[config.mk]
export PLATFORM = ihp-sg13g2
export DESIGN_NAME = seven_seg_scan_2digit
export DESIGN_NICKNAME = d
export VERILOG_FILES = /design/src/rtl/seven_seg_scan_2digit.sv
export SDC_FILE = /design/constraint.sdc
export NUM_CORES = 1
export LEC_CHECK = 0
export ABC_AREA = 1
export BUFFER_PORTS_ARGS = -buffer_cell sg13g2_buf_2
export CAP_MARGIN = 20
export CORE_ASPECT_RATIO = 1.5
export CORE_MARGIN = 24
export CORE_UTILIZATION = 45
export CTS_CLUSTER_SIZE = 7
export DETAILED_ROUTE_END_ITERATION = 12
export GPL_ROUTABILITY_DRIVEN = 0
export HOLD_SLACK_MARGIN = 0.12
export MAX_ROUTING_LAYER = Metal4
export PLACE_DENSITY = 0.66
export SYNTH_ARGS = -nofsm -noshare
export SYNTH_HDL_FRONTEND = slang
export SYNTH_SLANG_ARGS = --single-unit
export TNS_END_PERCENT = 100
[constraint.sdc]
create_clock -name clk -period 3.44 [get_ports clk]
set_clock_uncertainty 0.05 [all_clocks]
set_input_delay 0 -clock clk [delete_from_list [all_inputs] [get_ports clk]]
set_output_delay 0 -clock clk [all_outputs]
set_load 0.005 [all_outputs]
[src/rtl/seven_seg_scan_2digit.sv]
// Two-digit multiplexed 7-segment driver: samples {tens,ones} once per scan,
// blanks anodes at each slot start, and optionally suppresses a leading zero.
//
// state  | meaning
// S_ONES | ones digit slot, an[0] may be lit
// S_TENS | tens digit slot, an[1] may be lit
module seven_seg_scan_2digit #(
   parameter int REFRESH_DIV = 50000,
   parameter int BLANK_CYC   = 1,
   parameter int ACTIVE_LOW  = 1,
   parameter int LZ_BLANK    = 1
) (
   input  logic       clk,
   input  logic       reset,
   input  logic [3:0] ones,
   input  logic [3:0] tens,
   input  logic       err_clr,
   output logic [6:0] seg,
   output logic [1:0] an,
   output logic       bcd_err
);

   localparam int CNT_W = (REFRESH_DIV > 2) ? $clog2(REFRESH_DIV) : 1;
   localparam logic [CNT_W-1:0] CNT_MAX  = CNT_W'(REFRESH_DIV - 1);
   localparam logic [CNT_W-1:0] BLANK_N  = CNT_W'(BLANK_CYC);
   localparam logic [6:0]       SEG_DARK = (ACTIVE_LOW != 0) ? 7'h7F : 7'h00;
   localparam logic [1:0]       AN_DARK  = (ACTIVE_LOW != 0) ? 2'b11 : 2'b00;

   typedef enum logic {
      S_ONES = 1'b0,
      S_TENS = 1'b1
   } state_t;

   state_t           r_state;
   state_t           w_state_nxt;
   logic [CNT_W-1:0] r_cnt;
   logic [CNT_W-1:0] w_cnt_nxt;
   logic [7:0]       r_shadow;
   logic [6:0]       r_seg;
   logic [1:0]       r_an;
   logic             r_bcd_err;
   logic             w_sample;
   logic             w_dark;
   logic [3:0]       w_digit;
   logic [6:0]       w_seg_hi;
   logic [1:0]       w_an_hi;
   logic [6:0]       w_seg_nxt;
   logic [1:0]       w_an_nxt;

   function automatic logic [6:0] f_decode(input logic [3:0] d);
      logic [6:0] s;
      case (d)
         4'd0:    s = 7'h3F;
         4'd1:    s = 7'h06;
         4'd2:    s = 7'h5B;
         4'd3:    s = 7'h4F;
         4'd4:    s = 7'h66;
         4'd5:    s = 7'h6D;
         4'd6:    s = 7'h7D;
         4'd7:    s = 7'h07;
         4'd8:    s = 7'h7F;
         4'd9:    s = 7'h6F;
         default: s = 7'h40;
      endcase
      return s;
   endfunction

   always_ff @(posedge clk or negedge reset) begin
      if (!reset) begin
         r_state <= S_ONES;
         r_cnt   <= '0;
      end else begin
         r_state <= w_state_nxt;
         r_cnt   <= w_cnt_nxt;
      end
   end

   always_comb begin
      w_state_nxt = r_state;
      w_cnt_nxt   = r_cnt + CNT_W'(1);
      if (r_cnt == CNT_MAX) begin
         w_cnt_nxt   = '0;
         w_state_nxt = (r_state == S_ONES) ? S_TENS : S_ONES;
      end
   end

   // Outputs are computed from the shadow, never the live inputs, so a digit
   // changing mid-scan cannot tear the displayed value.
   always_comb begin
      w_digit  = (r_state == S_TENS) ? r_shadow[7:4] : r_shadow[3:0];
      w_dark   = (r_cnt < BLANK_N) ||
                 ((LZ_BLANK != 0) && (r_state == S_TENS) && (r_shadow[7:4] == 4'd0));
      w_seg_hi = '0;
      w_an_hi  = '0;
      if (!w_dark) begin
         w_seg_hi = f_decode(w_digit);
         w_an_hi  = (r_state == S_TENS) ? 2'b10 : 2'b01;
      end
      w_seg_nxt = (ACTIVE_LOW != 0) ? ~w_seg_hi : w_seg_hi;
      w_an_nxt  = (ACTIVE_LOW != 0) ? ~w_an_hi  : w_an_hi;
   end

   assign w_sample = (r_state == S_ONES) && (r_cnt == '0);

   always_ff @(posedge clk or negedge reset) begin
      if (!reset) begin
         r_shadow  <= 8'h00;
         r_seg     <= SEG_DARK;
         r_an      <= AN_DARK;
         r_bcd_err <= 1'b0;
      end else begin
         r_seg <= w_seg_nxt;
         r_an  <= w_an_nxt;
         if (w_sample) begin
            r_shadow <= {tens, ones};
         end
         if (w_sample && ((tens > 4'd9) || (ones > 4'd9))) begin
            r_bcd_err <= 1'b1;
         end else if (err_clr) begin
            r_bcd_err <= 1'b0;
         end
      end
   end

   assign seg     = r_seg;
   assign an      = r_an;
   assign bcd_err = r_bcd_err;

endmodule

Word-level counts from Yosys, hierarchy flattened
Memories as Yosys holds them, arrays and structs flattened.
Index checks and enable logic that the tools add are counted.
{ "totals": {"n_memories": 1, "in_bits": 11, "output_inout_bits": 10, "mem_bits_ro": 112, "elab_cells": 31, "reg_bits": 35} }
{ "classes": {"n_mux": 8, "reduce_logical": 8, "order_cmp": 3, "addsub": 1, "n_bitwise": 3, "eq_ne": 1} }
{ "memory_table": {"columns": ["memory", "depth", "word_bits", "read_ports", "rd_ports_with_merged_regs", "write_ports", "line_no", "text"], "rows": [
  ["(no name shown)", 16, 7, 1, 0, 0, "52", "case (d)"]
]} }
{ "ops": {"columns": ["operator", "count"], "rows": [
  ["$add A16 B1 Y16 const B", 1],
  ["$eq A16 B16 Y1 const B", 1],
  ["$logic_not A16 Y1", 1],
  ["$lt A16 B1 Y1 const B", 1],
  ["$mux W16", 1],
  ["$gt A4 B4 Y1 const B", 2],
  ["$mux W7", 1],
  ["$not A7 Y7", 1],
  ["$logic_not A4 Y1", 1],
  ["$mux W2", 2],
  ["$mux W4", 1],
  ["$logic_and A1 B1 Y1", 3],
  ["$mux W1", 3],
  ["$logic_or A1 B1 Y1", 2],
  ["$not A2 Y2", 1],
  ["$reduce_bool A2 Y1", 1],
  ["$not A1 Y1", 1]
]} }

Depth between registers and ports, before layout
Gate-level depths: netlist of the first run.
{ "depth": {"depth_word": 5, "depth_mapped": 9, "depth_no_buf": 9} }

Least setup slack after synthesis of the first run
No wires, ideal clock.
{ "synth_path": {"path_kind": "register to register", "from": "register r_cnt[0]", "to": "register r_cnt[15]", "setup_ns": 0.119, "n_path_buf": 0, "stages_incl_launch_ff": 10, "arrival_ns": 1.288, "setup_slack_ns": 1.983, "period_less_slack_ns": 1.457, "required_time_ns": 3.271, "path_cell_list": "dfrbpq_1 > nand2_2 > nor3_2 > nand4_1 > nor3_2 > nand3_1 > nor3_2 > nand2_2 > nand2b_2 > nor2b_2"} }
{ "synth_via": {"elab_chain_cells": 2, "word_cells_on_any_way": 3, "cone_classes": "add/sub: 1; eq/ne: 1; mux: 1"} }
{ "synth_lines": {"columns": ["element", "line_no", "text"], "rows": [
  ["start: declaration", "36", "logic [CNT_W-1:0] r_cnt;"],
  ["start signal: assignment", "74", "r_cnt <= w_cnt_nxt;"],
  ["$add A16 B1 Y16 or $eq A16 B16 Y1 (tied branches)", "80, 81", null],
  ["$mux W16 (*)", "81", "if (r_cnt == CNT_MAX) begin"],
  ["via w_cnt_nxt[15]", "37", "logic [CNT_W-1:0] w_cnt_nxt;"]
]} }
Mark *: on every way through the listed nets, which the timed path passes. The rest lies on a longest branch.
A chain may end at the register's enable or synchronous reset.

Final worst setup path of the first run
{ "layout_path": {"from": "register r_cnt[10]", "to": "register r_bcd_err, in the netlist bcd_err"} }
{ "layout_via": {"elab_chain_cells": 4, "word_cells_on_any_way": 5, "cone_classes": "mux: 1; reduce/logical: 4"} }
{ "layout_lines": {"columns": ["element", "line_no", "text"], "rows": [
  ["$logic_not A16 Y1 (*)", "103", "assign w_sample = (r_state == S_ONES) && (r_cnt == '0);"],
  ["$logic_and A1 B1 Y1 (*)", "103", null],
  ["$logic_and A1 B1 Y1 (*)", "117", "if (w_sample && ((tens > 4'd9) || (ones > 4'd9))) begin"],
  ["$mux W1 or $reduce_bool A2 Y1 (tied branches)", null, null],
  ["end signal: assignment", "110", "r_bcd_err <= 1'b0;"],
  ["end signal: assignment", "118", "r_bcd_err <= 1'b1;"],
  ["end signal: assignment", "120", "r_bcd_err <= 1'b0;"],
  ["end: declaration", "41", "logic r_bcd_err;"]
]} }
Every way passes the cells marked *; elsewhere a longest branch is shown, timed or not.

==> results of run 1 <==
==> area by class of cell <==
type	count	area (sq um)	area share [%]
Timing Repair Buffer	36	397	11.6
Multi-Input combinational cell	100	967	28.4
Clock inverter	5	27.2	0.798
Inverter	32	174	5.11
Sequential cell	35	1710	50.3
Clock buffer	9	131	3.83
==> cell families after synthesis <==
group	count (synthesis)	synth area share, %
simple gates	64	19.8
flops	35	59.9
buf+inv	33	6.34
compound gates	26	8.37
xor+xnor	6	3.04
mux	4	2.53
==> state kept, by name (all words and copies together), names as in the netlist <==
| register | count |
|---|---|
| bcd_err | 1 |
| r_state | 1 |
| seg | 7 |
| r_cnt | 16 |
| an | 2 |
| r_shadow | 8 |
==> metal layers <==
layer   global-route usage, %  routed length, microns  vias up
Metal4                      0                      90        0
Metal5                      -                       0        -
Metal3                   5.70                    1690       23
Metal2                   11.4                    2650      516
Metal1                      -                       -      658
==> final timing paths <==
path,depth (start not counted),endpoint,from
setup / recovery,8,bcd_err,r_cnt[10]
hold / removal,1,r_cnt[0],r_cnt[0]
setup reg to reg,8,bcd_err,r_cnt[10]
hold reg to reg,1,r_cnt[0],r_cnt[0]
max in group asynchronous,4,seg[5],reset
min in group asynchronous,2,r_cnt[12],reset
==> worst max-delay path, delay by kind of cell, from the launching register on <==
kind	cells	cell delay (ns)
DFF	1	0.21
AOI/OAI and AO/OA	1	0.04
buffers and inverters	2	0.59
and+or+nand+nor	5	0.86
==> Yosys cell counts <==
master / count / area [sq um]
sg13g2_nand2_2: 2 / 21.8
sg13g2_nand4_1: 2 / 21.8
sg13g2_nand2_1: 14 / 102
sg13g2_mux2_1: 4 / 72.6
sg13g2_buf_1: 1 / 7.26
sg13g2_dfrbpq_1: 35 / 1710
sg13g2_nor4_1: 3 / 32.7
sg13g2_xor2_1: 1 / 14.5
sg13g2_nor3_1: 3 / 27.2
sg13g2_and3_1: 2 / 25.4
sg13g2_nand2b_2: 1 / 14.5
sg13g2_a21o_1: 1 / 12.7
sg13g2_nor2_1: 21 / 152
sg13g2_nor2b_1: 3 / 27.2
sg13g2_inv_1: 32 / 174
sg13g2_nand2b_1: 2 / 18.1
sg13g2_nor2b_2: 1 / 12.7
sg13g2_nor3_2: 3 / 49.0
sg13g2_and2_1: 2 / 18.1
sg13g2_xnor2_1: 5 / 72.6
sg13g2_nand3_1: 5 / 45.4
sg13g2_a21oi_1: 13 / 118
sg13g2_o21ai_1: 12 / 109
==> cells in the final DEF, fill, tap and decap left out, types with 4 or more instances in the layout <==
cell type	n
sg13g2_dfrbpq_1	35
sg13g2_mux2_1	4
sg13g2_buf_4	9
sg13g2_inv_1	37
sg13g2_nand3_1	5
sg13g2_o21ai_1	12
sg13g2_buf_2	20
sg13g2_a21oi_1	13
sg13g2_nor2_1	21
sg13g2_xnor2_1	5
sg13g2_dlygate4sd3_1	11
sg13g2_buf_1	5
sg13g2_nand2_1	14
==> power groups by stage <==
stage,Clock [mW],Combinational [mW],Sequential (mW)
floorplan,0,0.0116,0.557
global placement,0,0.0280,0.557
detailed placement,0,0.0290,0.557
CTS,0.199,0.0364,0.551
global route,0.216,0.0402,0.551
finish,0.191,0.0356,0.551
==> impl_metrics.xml, run 1 <==
<?xml version="1.0" encoding="UTF-8"?>
<metrics>
  <group name="clock_tree">
    <metric name="cts_tree" unit="">done</metric>
    <metric name="htree_levels" unit="">3</metric>
    <metric name="clkTransAtPathRegs" unit="ns">0.04</metric>
    <metric name="clk-insertion-delay-late" unit="ns">0.22</metric>
    <metric name="postCtsSetupRepairBufs" unit="">0</metric>
    <metric name="clock_tree.buffer_depth" unit="">2</metric>
    <metric name="cts_resized" unit="">0</metric>
    <metric name="cts-root-buf" unit="">sg13g2_buf_4</metric>
    <metric name="holdBufCountCts" unit="">11</metric>
    <metric name="cts-buffers-inserted" unit="">9</metric>
    <metric name="total_number_of_clock_tree_sinks" unit="">35</metric>
  </group>
  <group name="timing">
    <metric name="layout_min_cycle_time" unit="ns">1.85</metric>
    <metric name="post_layout_worst_setup_margin" unit="ns">1.59</metric>
    <metric name="setup_total_negative_slack" unit="ns">0</metric>
    <metric name="final_report_hold_violation_count" unit="">0</metric>
    <metric name="timing.final.max_slew_violations" unit="">0</metric>
    <metric name="worstMarginPinSlew" unit="ns">0.365</metric>
    <metric name="hold_slack" unit="ns">0.220</metric>
    <metric name="setup_repair_after_global_routing_missed_its_margin" unit="">false</metric>
    <metric name="report.final.setup_viol" unit="">0</metric>
    <metric name="number_of_max_fanout_violations_in_the_final_report" unit="">0</metric>
    <metric name="maxSlewHeadroom" unit="%">85.5</metric>
    <metric name="post-route-period-util" unit="%">53.9</metric>
    <metric name="clock.fmax" unit="MHz">540</metric>
  </group>
  <group name="cells_and_area">
    <metric name="nets" unit="">225</metric>
    <metric name="final_layout_size_suffix_gt1_share" unit="%">16.6</metric>
    <metric name="num-fill-cells" unit="">337</metric>
    <metric name="synthToLayoutAreaGrowth" unit="%">19.1</metric>
    <metric name="layout.core_utilization" unit="%">55.7</metric>
    <metric name="finish.instance_area" unit="sq um">3410</metric>
    <metric name="antenna_cells_inserted" unit="">0</metric>
    <metric name="fin_cells" unit="">217</metric>
  </group>
  <group name="pwr">
    <metric name="proportion_of_total_power_due_to_net_switching" unit="%">14.2</metric>
    <metric name="combPwrFrac" unit="%">4.6</metric>
    <metric name="power.net_switching" unit="mW">0.110</metric>
    <metric name="seq_power_share" unit="%">70.9</metric>
    <metric name="p_leak" unit="nW">187</metric>
    <metric name="p_int" unit="mW">0.667</metric>
    <metric name="clockPowerShare" unit="%">24.5</metric>
    <metric name="vdd.ir_drop.worst" unit="mV">1.49</metric>
    <metric name="fin_total_pwr" unit="mW">0.778</metric>
    <metric name="p_per_area" unit="nW/um^2">228</metric>
  </group>
  <group name="setup_path">
    <metric name="reg2reg_setup_slack" unit="ns">1.59</metric>
    <metric name="critPathMaxStageDelay" unit="ns">0.37</metric>
    <metric name="cp.arrival" unit="ns">1.91</metric>
    <metric name="end_kind" unit="">flop</metric>
    <metric name="critPathRequiredTime" unit="ns">3.50</metric>
    <metric name="cp_max_fo" unit="">8</metric>
    <metric name="critical_path_class" unit="">reg2reg</metric>
    <metric name="cp_slowest_cell" unit="">sg13g2_dlygate4sd3_1</metric>
    <metric name="start_kind" unit="">flop</metric>
    <metric name="crit_top_cell" unit="">sg13g2_nand2_1</metric>
    <metric name="timing.critical_path.cells" unit="">nor4_1 &gt; and3_1 &gt; nand2_1 &gt; nor2_1 &gt; buf_1 &gt; nand2_1 &gt; o21ai_1 &gt; dlygate4sd3_1</metric>
  </group>
  <group name="floorplan">
    <metric name="dieArea" unit="sq um">16500</metric>
    <metric name="core_region_area" unit="sq um">6120</metric>
    <metric name="well_tap_count" unit="">0</metric>
    <metric name="floorplan.io_pins" unit="">21</metric>
    <metric name="fp.dieH" unit="microns">146</metric>
    <metric name="fp-row-count" unit="">25</metric>
    <metric name="chipWidth" unit="microns">113</metric>
    <metric name="initial_core_util" unit="%">46.8</metric>
  </group>
  <group name="routing">
    <metric name="routed-via-count" unit="">1197</metric>
    <metric name="drt_wl_total" unit="microns">4420</metric>
    <metric name="drt_pass1_iterations" unit="">4</metric>
    <metric name="post-route-drc-count" unit="">0</metric>
    <metric name="drtIter0Drc" unit="">71</metric>
    <metric name="vias_per_cell" unit="">5.52</metric>
    <metric name="post_drt_wl_per_cell" unit="microns">20.4</metric>
    <metric name="ant_nets" unit="">0</metric>
  </group>
  <group name="placed_design">
    <metric name="pre_cts_ws" unit="ns">1.73</metric>
    <metric name="hpwl" unit="microns">3380</metric>
    <metric name="port_buffers" unit="">20</metric>
    <metric name="placed_area" unit="sq um">3070</metric>
    <metric name="placed_cells_incl_taps" unit="">192</metric>
  </group>
  <group name="grt">
    <metric name="grt_max_degree" unit="">9</metric>
    <metric name="grt_usage" unit="%">5.71</metric>
    <metric name="grt_pass1_wl" unit="microns">7270</metric>
    <metric name="grt_pass1_vias" unit="">1223</metric>
    <metric name="antenna_found_initial" unit="">0</metric>
    <metric name="grt_remaining_overflow" unit="">0</metric>
  </group>
  <group name="synthesis">
    <metric name="post_synth.cell_area_avg" unit="sq um">17.0</metric>
    <metric name="synthesis.instances" unit="">168</metric>
    <metric name="postSynthRegisterBits" unit="">35</metric>
    <metric name="synthesized_area" unit="sq um">2860</metric>
    <metric name="proportion_of_synthesized_chip_area_in_sequential_cells" unit="%">59.9</metric>
    <metric name="yosys_warns" unit="">1</metric>
    <metric name="synthDistinctLibCells" unit="">23</metric>
    <metric name="synth.net_count" unit="">179</metric>
  </group>
  <group name="worst_hold_path">
    <metric name="timing.hold.worst.class" unit="">reg2reg</metric>
  </group>
  <group name="job">
    <metric name="max_cap_violations" unit="">0</metric>
  </group>
  <group name="outcome">
    <metric name="run_status" unit="">completed</metric>
  </group>
</metrics>
(Power assumes the default switching activity.)
==> run 2, diff against run 1 <==
==> constraint.sdc (replaced) <==
create_clock -name clk -period 1.9 [get_ports clk]
set_clock_uncertainty 0.05 [all_clocks]
set_input_delay 0 -clock clk [delete_from_list [all_inputs] [get_ports clk]]
set_output_delay 0 -clock clk [all_outputs]
set_load 0.005 [all_outputs]
==> run 2 against run 1 <==
Count of clock-buffer cells in the layout unchanged. Global-route usage is 0.10 points lower. Register-to-register slack got worse by 1.4 ns. Fmax grew 6.6%. Utilization up 0.12 points. Setup slack worse by 1.4 ns. Total power rose by 81%. Critical path type unchanged. Highest routed layer unchanged.
==> impl_metrics.xml, run 2 (synthesized netlist as in run 1, its figures left out) <==
<?xml version="1.0" encoding="UTF-8"?>
<metrics>
  <group name="timing">
    <metric name="report.final.setup_viol" unit="">0</metric>
    <metric name="clock.fmax" unit="MHz">575</metric>
    <metric name="setup_total_negative_slack" unit="ns">0</metric>
    <metric name="layout_min_cycle_time" unit="ns">1.74</metric>
    <metric name="maxSlewHeadroom" unit="%">89.5</metric>
    <metric name="number_of_max_fanout_violations_in_the_final_report" unit="">0</metric>
    <metric name="worstMarginPinSlew" unit="ns">0.262</metric>
    <metric name="final_report_hold_violation_count" unit="">0</metric>
    <metric name="timing.final.max_slew_violations" unit="">0</metric>
    <metric name="setup_repair_after_global_routing_missed_its_margin" unit="">false</metric>
    <metric name="post-route-period-util" unit="%">91.5</metric>
  </group>
  <group name="setup_path">
    <metric name="end_kind" unit="">flop</metric>
    <metric name="cp_max_fo" unit="">6</metric>
    <metric name="reg2regPathDepth" unit="">8</metric>
    <metric name="reg2reg_setup_slack" unit="ns">0.16</metric>
    <metric name="start_kind" unit="">flop</metric>
    <metric name="critical_path_class" unit="">reg2reg</metric>
    <metric name="cp.arrival" unit="ns">1.79</metric>
    <metric name="r2r_end" unit="">bcd_err</metric>
    <metric name="critPathRequiredTime" unit="ns">1.95</metric>
    <metric name="crit-reg2reg-launch" unit="">r_cnt[10]</metric>
    <metric name="critical_path.endpoint" unit="">bcd_err</metric>
    <metric name="startpoint" unit="">r_cnt[10]</metric>
  </group>
  <group name="pwr">
    <metric name="fin_total_pwr" unit="mW">1.41</metric>
    <metric name="p_per_area" unit="nW/um^2">412</metric>
    <metric name="p_int" unit="mW">1.21</metric>
    <metric name="vdd.ir_drop.worst" unit="mV">2.06</metric>
    <metric name="proportion_of_total_power_due_to_net_switching" unit="%">14.3</metric>
    <metric name="combPwrFrac" unit="%">4.6</metric>
    <metric name="seq_power_share" unit="%">70.8</metric>
    <metric name="power.net_switching" unit="mW">0.201</metric>
    <metric name="p_leak" unit="nW">187</metric>
    <metric name="clockPowerShare" unit="%">24.6</metric>
  </group>
  <group name="floorplan">
    <metric name="dieArea" unit="sq um">16500</metric>
    <metric name="fp.dieH" unit="microns">146</metric>
    <metric name="chipWidth" unit="microns">113</metric>
    <metric name="core_region_area" unit="sq um">6120</metric>
    <metric name="initial_core_util" unit="%">46.8</metric>
    <metric name="fp-row-count" unit="">25</metric>
    <metric name="well_tap_count" unit="">0</metric>
    <metric name="floorplan.io_pins" unit="">21</metric>
  </group>
  <group name="cells_and_area">
    <metric name="synthToLayoutAreaGrowth" unit="%">19.4</metric>
    <metric name="largest_register" unit="">r_cnt</metric>
    <metric name="num-fill-cells" unit="">334</metric>
    <metric name="final_layout_size_suffix_gt1_share" unit="%">16.5</metric>
    <metric name="layout.core_utilization" unit="%">55.8</metric>
    <metric name="largest_reg_flops" unit="">16</metric>
    <metric name="final_common_cell" unit="">sg13g2_inv_1</metric>
    <metric name="nets" unit="">226</metric>
    <metric name="final-seq-area" unit="sq um">1710</metric>
    <metric name="antenna_cells_inserted" unit="">0</metric>
    <metric name="multi_input_comb_area" unit="sq um">967</metric>
    <metric name="most_frequent_cells_in_the_layout" unit="">37 x sg13g2_inv_1, 35 x sg13g2_dfrbpq_1, 21 x sg13g2_nor2_1</metric>
  </group>
  <group name="grt">
    <metric name="antenna_found_initial" unit="">0</metric>
    <metric name="grt_pass1_wl" unit="microns">7230</metric>
    <metric name="grt_pass1_vias" unit="">1199</metric>
    <metric name="grt_usage" unit="%">5.61</metric>
    <metric name="grt_remaining_overflow" unit="">0</metric>
    <metric name="grt_max_degree" unit="">9</metric>
  </group>
  <group name="placed_design">
    <metric name="port_buffers" unit="">20</metric>
    <metric name="hpwl" unit="microns">3450</metric>
  </group>
  <group name="routing">
    <metric name="drtIter0Drc" unit="">71</metric>
    <metric name="route.metal4.wl" unit="microns">84</metric>
    <metric name="routed-via-count" unit="">1185</metric>
    <metric name="post-route-drc-count" unit="">0</metric>
    <metric name="ant_nets" unit="">0</metric>
    <metric name="drt_wl_total" unit="microns">4370</metric>
    <metric name="post_drt_wl_per_cell" unit="microns">20.1</metric>
    <metric name="metal2_length" unit="microns">2580</metric>
    <metric name="drt_pass1_iterations" unit="">4</metric>
    <metric name="dr_wl_metal3" unit="microns">1710</metric>
    <metric name="vias_per_cell" unit="">5.44</metric>
  </group>
  <group name="clock_tree">
    <metric name="clock_tree.buffer_depth" unit="">2</metric>
    <metric name="cts_resized" unit="">0</metric>
    <metric name="total_number_of_clock_tree_sinks" unit="">35</metric>
    <metric name="cts_tree" unit="">done</metric>
    <metric name="cts-buffers-inserted" unit="">9</metric>
    <metric name="htree_levels" unit="">3</metric>
    <metric name="clkTransAtPathRegs" unit="ns">0.04</metric>
    <metric name="cts-root-buf" unit="">sg13g2_buf_4</metric>
    <metric name="clk-insertion-delay-late" unit="ns">0.22</metric>
  </group>
  <group name="worst_hold_path">
    <metric name="startpoint_of_the_most_critical_hold_path" unit="">r_cnt[0]</metric>
    <metric name="timing.hold.worst.class" unit="">reg2reg</metric>
  </group>
  <group name="outcome">
    <metric name="run_status" unit="">completed</metric>
  </group>
  <group name="job">
    <metric name="max_cap_violations" unit="">0</metric>
  </group>
</metrics>
==> run 2: repair_timing <==
item / CTS / global route
setup buffers: 0 / 0
hold buffers: 11 / 0
hold endpoints to repair: 14 / 0
==> run 2: layout make-up <==
| cell class | instances | share of cell area (%) |
|---|---|---|
| Clock inverter | 5 | 0.796 |
| Timing Repair Buffer | 37 | 11.8 |
| Inverter | 32 | 5.10 |
| Multi-Input combinational cell | 100 | 28.3 |
| Sequential cell | 35 | 50.2 |
| Clock buffer | 9 | 3.82 |
==> run 2: per-layer routing <==
metal / up-vias / share of wire (%) / GRT usage (%)
Metal1: 662 / - / -
Metal2: 507 / 59 / 11.0
Metal3: 16 / 39 / 5.81
Metal4: 0 / 1.9 / 0
Metal5: - / 0 / -
==> run 2: stage by stage <==
stage                     hold slack (ns)  cell area, sq um  setup slack (ns)  cells
after global placement             0.0955              3080             0.324    193
after floorplan                    0.0309              2860             0.443    168
after detailed placement           0.0992              3080             0.197    193
after global routing                0.254              3420            0.0107    218
final                               0.234              3420             0.162    218
after CTS                           0.235              3420             0.149    218
==> run 2: power groups by stage <==
stage	combinational (mW)	clock, mW	sequential, mW
final	0.0649	0.346	0.998
after global routing	0.0736	0.384	0.998
after CTS	0.0664	0.356	0.998
after detailed placement	0.0531	0	1.01
after global placement	0.0507	0	1.01
after floorplan	0.0209	0	1.01
==> run 2: how the worst min path moves through the flow <==
| stage | end | slack [ns] | depth (start not counted) |
|---|---|---|---|
| after global placement | bcd_err | 0.1 | 2 |
| after floorplan | bcd_err | 0.03 | 1 |
| after detailed placement | bcd_err | 0.1 | 2 |
| after CTS | r_cnt[0] | 0.24 | 1 |
| after global routing | r_cnt[0] | 0.25 | 1 |
| final | r_cnt[0] | 0.23 | 1 |
==> run 2: worst max-delay path, stage by stage, from the launching register on <==
cell and delay [ns]:
sg13g2_dfrbpq_1 0.21, sg13g2_nor4_1 0.21, sg13g2_and3_1 0.20, sg13g2_nand2_1 0.10
sg13g2_nor2_1 0.18, sg13g2_buf_1 0.19, sg13g2_nand2_1 0.07, sg13g2_o21ai_1 0.04
sg13g2_dlygate4sd3_1 0.37
==> run 3, diff against run 2 <==
--- a/config.mk
+++ b/config.mk
@@ -8,6 +8,8 @@
 export ABC_AREA = 1
 export BUFFER_PORTS_ARGS = -buffer_cell sg13g2_buf_2
 export CAP_MARGIN = 20
+export CELL_PAD_IN_SITES_DETAIL_PLACEMENT = 1
+export CELL_PAD_IN_SITES_GLOBAL_PLACEMENT = 1
 export CORE_ASPECT_RATIO = 1.5
 export CORE_MARGIN = 24
 export CORE_UTILIZATION = 45
@@ -16,7 +18,7 @@
 export GPL_ROUTABILITY_DRIVEN = 0
 export HOLD_SLACK_MARGIN = 0.12
 export MAX_ROUTING_LAYER = Metal4
-export PLACE_DENSITY = 0.66
+export PLACE_DENSITY_LB_ADDON = 0.1
 export SYNTH_ARGS = -nofsm -noshare
 export SYNTH_HDL_FRONTEND = slang
 export SYNTH_SLANG_ARGS = --single-unit
==> run 3 against run 2 <==
Combinational power increased by 2%. Utilization increased by 0.44 points. First-iteration DRC count increased by 4.2%. Critical path type unchanged. Critical endpoint unchanged. Largest power group unchanged.
==> impl_metrics.xml, run 3 (synthesized netlist as in run 1, its figures left out) <==
<?xml version="1.0" encoding="UTF-8"?>
<metrics>
  <group name="setup_path">
    <metric name="cp_max_fo" unit="">8</metric>
    <metric name="critical_path_class" unit="">reg2reg</metric>
    <metric name="start_kind" unit="">flop</metric>
    <metric name="cp.arrival" unit="ns">1.78</metric>
    <metric name="end_kind" unit="">flop</metric>
    <metric name="critPathRequiredTime" unit="ns">1.95</metric>
  </group>
  <group name="routing">
    <metric name="vias_per_cell" unit="">5.60</metric>
    <metric name="drt_pass1_iterations" unit="">4</metric>
    <metric name="post-route-drc-count" unit="">0</metric>
    <metric name="drt_wl_total" unit="microns">5160</metric>
    <metric name="post_drt_wl_per_cell" unit="microns">23.3</metric>
    <metric name="drtIter0Drc" unit="">74</metric>
    <metric name="ant_nets" unit="">0</metric>
    <metric name="routed-via-count" unit="">1237</metric>
  </group>
  <group name="worst_hold_path">
    <metric name="timing.hold.worst.class" unit="">reg2reg</metric>
  </group>
  <group name="grt">
    <metric name="grt_util_metal3" unit="%">5.81</metric>
    <metric name="global_route_metal4_usage" unit="%">0</metric>
    <metric name="gr-max-usage-layer" unit="">Metal2</metric>
    <metric name="grt_pass1_vias" unit="">1282</metric>
    <metric name="grt_pass1_wl" unit="microns">8340</metric>
    <metric name="grt_usage" unit="%">6.53</metric>
    <metric name="grt_max_degree" unit="">9</metric>
    <metric name="grt_remaining_overflow" unit="">0</metric>
    <metric name="antenna_found_initial" unit="">0</metric>
    <metric name="metal2_usage" unit="%">14.0</metric>
  </group>
  <group name="floorplan">
    <metric name="chipWidth" unit="microns">113</metric>
    <metric name="fp.dieH" unit="microns">146</metric>
    <metric name="well_tap_count" unit="">0</metric>
    <metric name="floorplan.io_pins" unit="">21</metric>
    <metric name="core_region_area" unit="sq um">6120</metric>
    <metric name="dieArea" unit="sq um">16500</metric>
    <metric name="initial_core_util" unit="%">46.8</metric>
    <metric name="fp-row-count" unit="">25</metric>
  </group>
  <group name="timing">
    <metric name="number_of_max_fanout_violations_in_the_final_report" unit="">0</metric>
    <metric name="clock.fmax" unit="MHz">580</metric>
    <metric name="timing.final.max_slew_violations" unit="">0</metric>
    <metric name="layout_min_cycle_time" unit="ns">1.73</metric>
    <metric name="setup_repair_after_global_routing_missed_its_margin" unit="">false</metric>
    <metric name="setup_total_negative_slack" unit="ns">0</metric>
    <metric name="post-route-period-util" unit="%">90.8</metric>
    <metric name="hold_slack" unit="ns">0.222</metric>
    <metric name="final_report_hold_violation_count" unit="">0</metric>
    <metric name="report.final.setup_viol" unit="">0</metric>
    <metric name="maxSlewHeadroom" unit="%">88.4</metric>
    <metric name="worstMarginPinSlew" unit="ns">0.291</metric>
  </group>
  <group name="cells_and_area">
    <metric name="layout.core_utilization" unit="%">56.3</metric>
    <metric name="final_common_cell" unit="">sg13g2_inv_1</metric>
    <metric name="final_layout_size_suffix_gt1_share" unit="%">17.2</metric>
    <metric name="most_frequent_cells_in_the_layout" unit="">37 x sg13g2_inv_1, 35 x sg13g2_dfrbpq_1, 21 x sg13g2_buf_2</metric>
    <metric name="largest_reg_flops" unit="">16</metric>
    <metric name="nets" unit="">229</metric>
    <metric name="finish.instance_area" unit="sq um">3450</metric>
    <metric name="largest_register" unit="">r_cnt</metric>
    <metric name="synthToLayoutAreaGrowth" unit="%">20.3</metric>
    <metric name="antenna_cells_inserted" unit="">0</metric>
  </group>
  <group name="clock_tree">
    <metric name="clock_tree.buffer_depth" unit="">2</metric>
    <metric name="total_number_of_clock_tree_sinks" unit="">35</metric>
    <metric name="clk-insertion-delay-late" unit="ns">0.22</metric>
    <metric name="cts-root-buf" unit="">sg13g2_buf_4</metric>
    <metric name="htree_levels" unit="">3</metric>
    <metric name="cts_tree" unit="">done</metric>
    <metric name="clkTransAtPathRegs" unit="ns">0.04</metric>
    <metric name="cts-buffers-inserted" unit="">9</metric>
  </group>
  <group name="outcome">
    <metric name="run_status" unit="">completed</metric>
  </group>
  <group name="placed_design">
    <metric name="hpwl" unit="microns">3940</metric>
    <metric name="placed_area" unit="sq um">3080</metric>
    <metric name="port_buffers" unit="">20</metric>
  </group>
  <group name="pwr">
    <metric name="vdd.ir_drop.worst" unit="mV">2.22</metric>
    <metric name="p_leak" unit="nW">162</metric>
    <metric name="p_per_area" unit="nW/um^2">411</metric>
  </group>
  <group name="job">
    <metric name="max_cap_violations" unit="">0</metric>
  </group>
</metrics>
[run 3: routing by layer]
metal	wire [microns]	share of wire, %
Metal5	0	0
Metal4	60	1.2
Metal3	1780	35
Metal2	3320	64
[run 3: worst max-delay path, stage by stage, from the launching register on]
cell                  delay (ns)
sg13g2_dfrbpq_1             0.21
sg13g2_nor4_1               0.23
sg13g2_and3_1               0.19
sg13g2_nand2_1              0.09
sg13g2_nor2_2               0.12
sg13g2_buf_1                0.19
sg13g2_nand2_1              0.09
sg13g2_o21ai_1              0.05
sg13g2_dlygate4sd3_1        0.38
[run 3: through the flow]
step / power [mW] / setup WS [ns] / cells
finish: 1.42 / 0.175 / 221
global route: 1.47 / 0.0163 / 221
CTS: 1.43 / 0.0989 / 218
detailed placement: 1.06 / 0.177 / 193
global placement: 1.06 / 0.286 / 193
floorplan: 1.03 / 0.443 / 168
[run 3: cell type report]
class	instances	area, sq um
clock buffer	9	131
clock inverter	5	27.2
fill	419	2680
inverter	32	174
multi-input combinational	100	971
sequential	35	1710
timing repair buffer	40	428
[run 3: repair_timing]
item	in CTS	in global routing
setup buffers	0	3
gates resized for setup	0	1
endpoints found under the hold margin	14	0
hold buffers	11	0
endpoints found under the setup margin	0	2
[run 3: final timing paths]
kind	startpoint	end	slack, ns	cells past startpoint
worst min register to register	r_cnt[0]	r_cnt[0]	0.22	1
worst max-delay path	r_cnt[6]	bcd_err	0.17	8
worst max register to register	r_cnt[6]	bcd_err	0.17	8
max in group asynchronous	reset	r_shadow[5]	0.94	4
min in group asynchronous	reset	r_cnt[2]	0.33	2
worst min-delay path	r_cnt[0]	r_cnt[0]	0.22	1
[run 3: power breakdown]
| part | switching (mW) | total [mW] | internal [mW] |
|---|---|---|---|
| clock network | 0.170 | 0.351 | 0.181 |
| registers | 0.00429 | 0.998 | 0.994 |
| logic | 0.0328 | 0.0660 | 0.0331 |
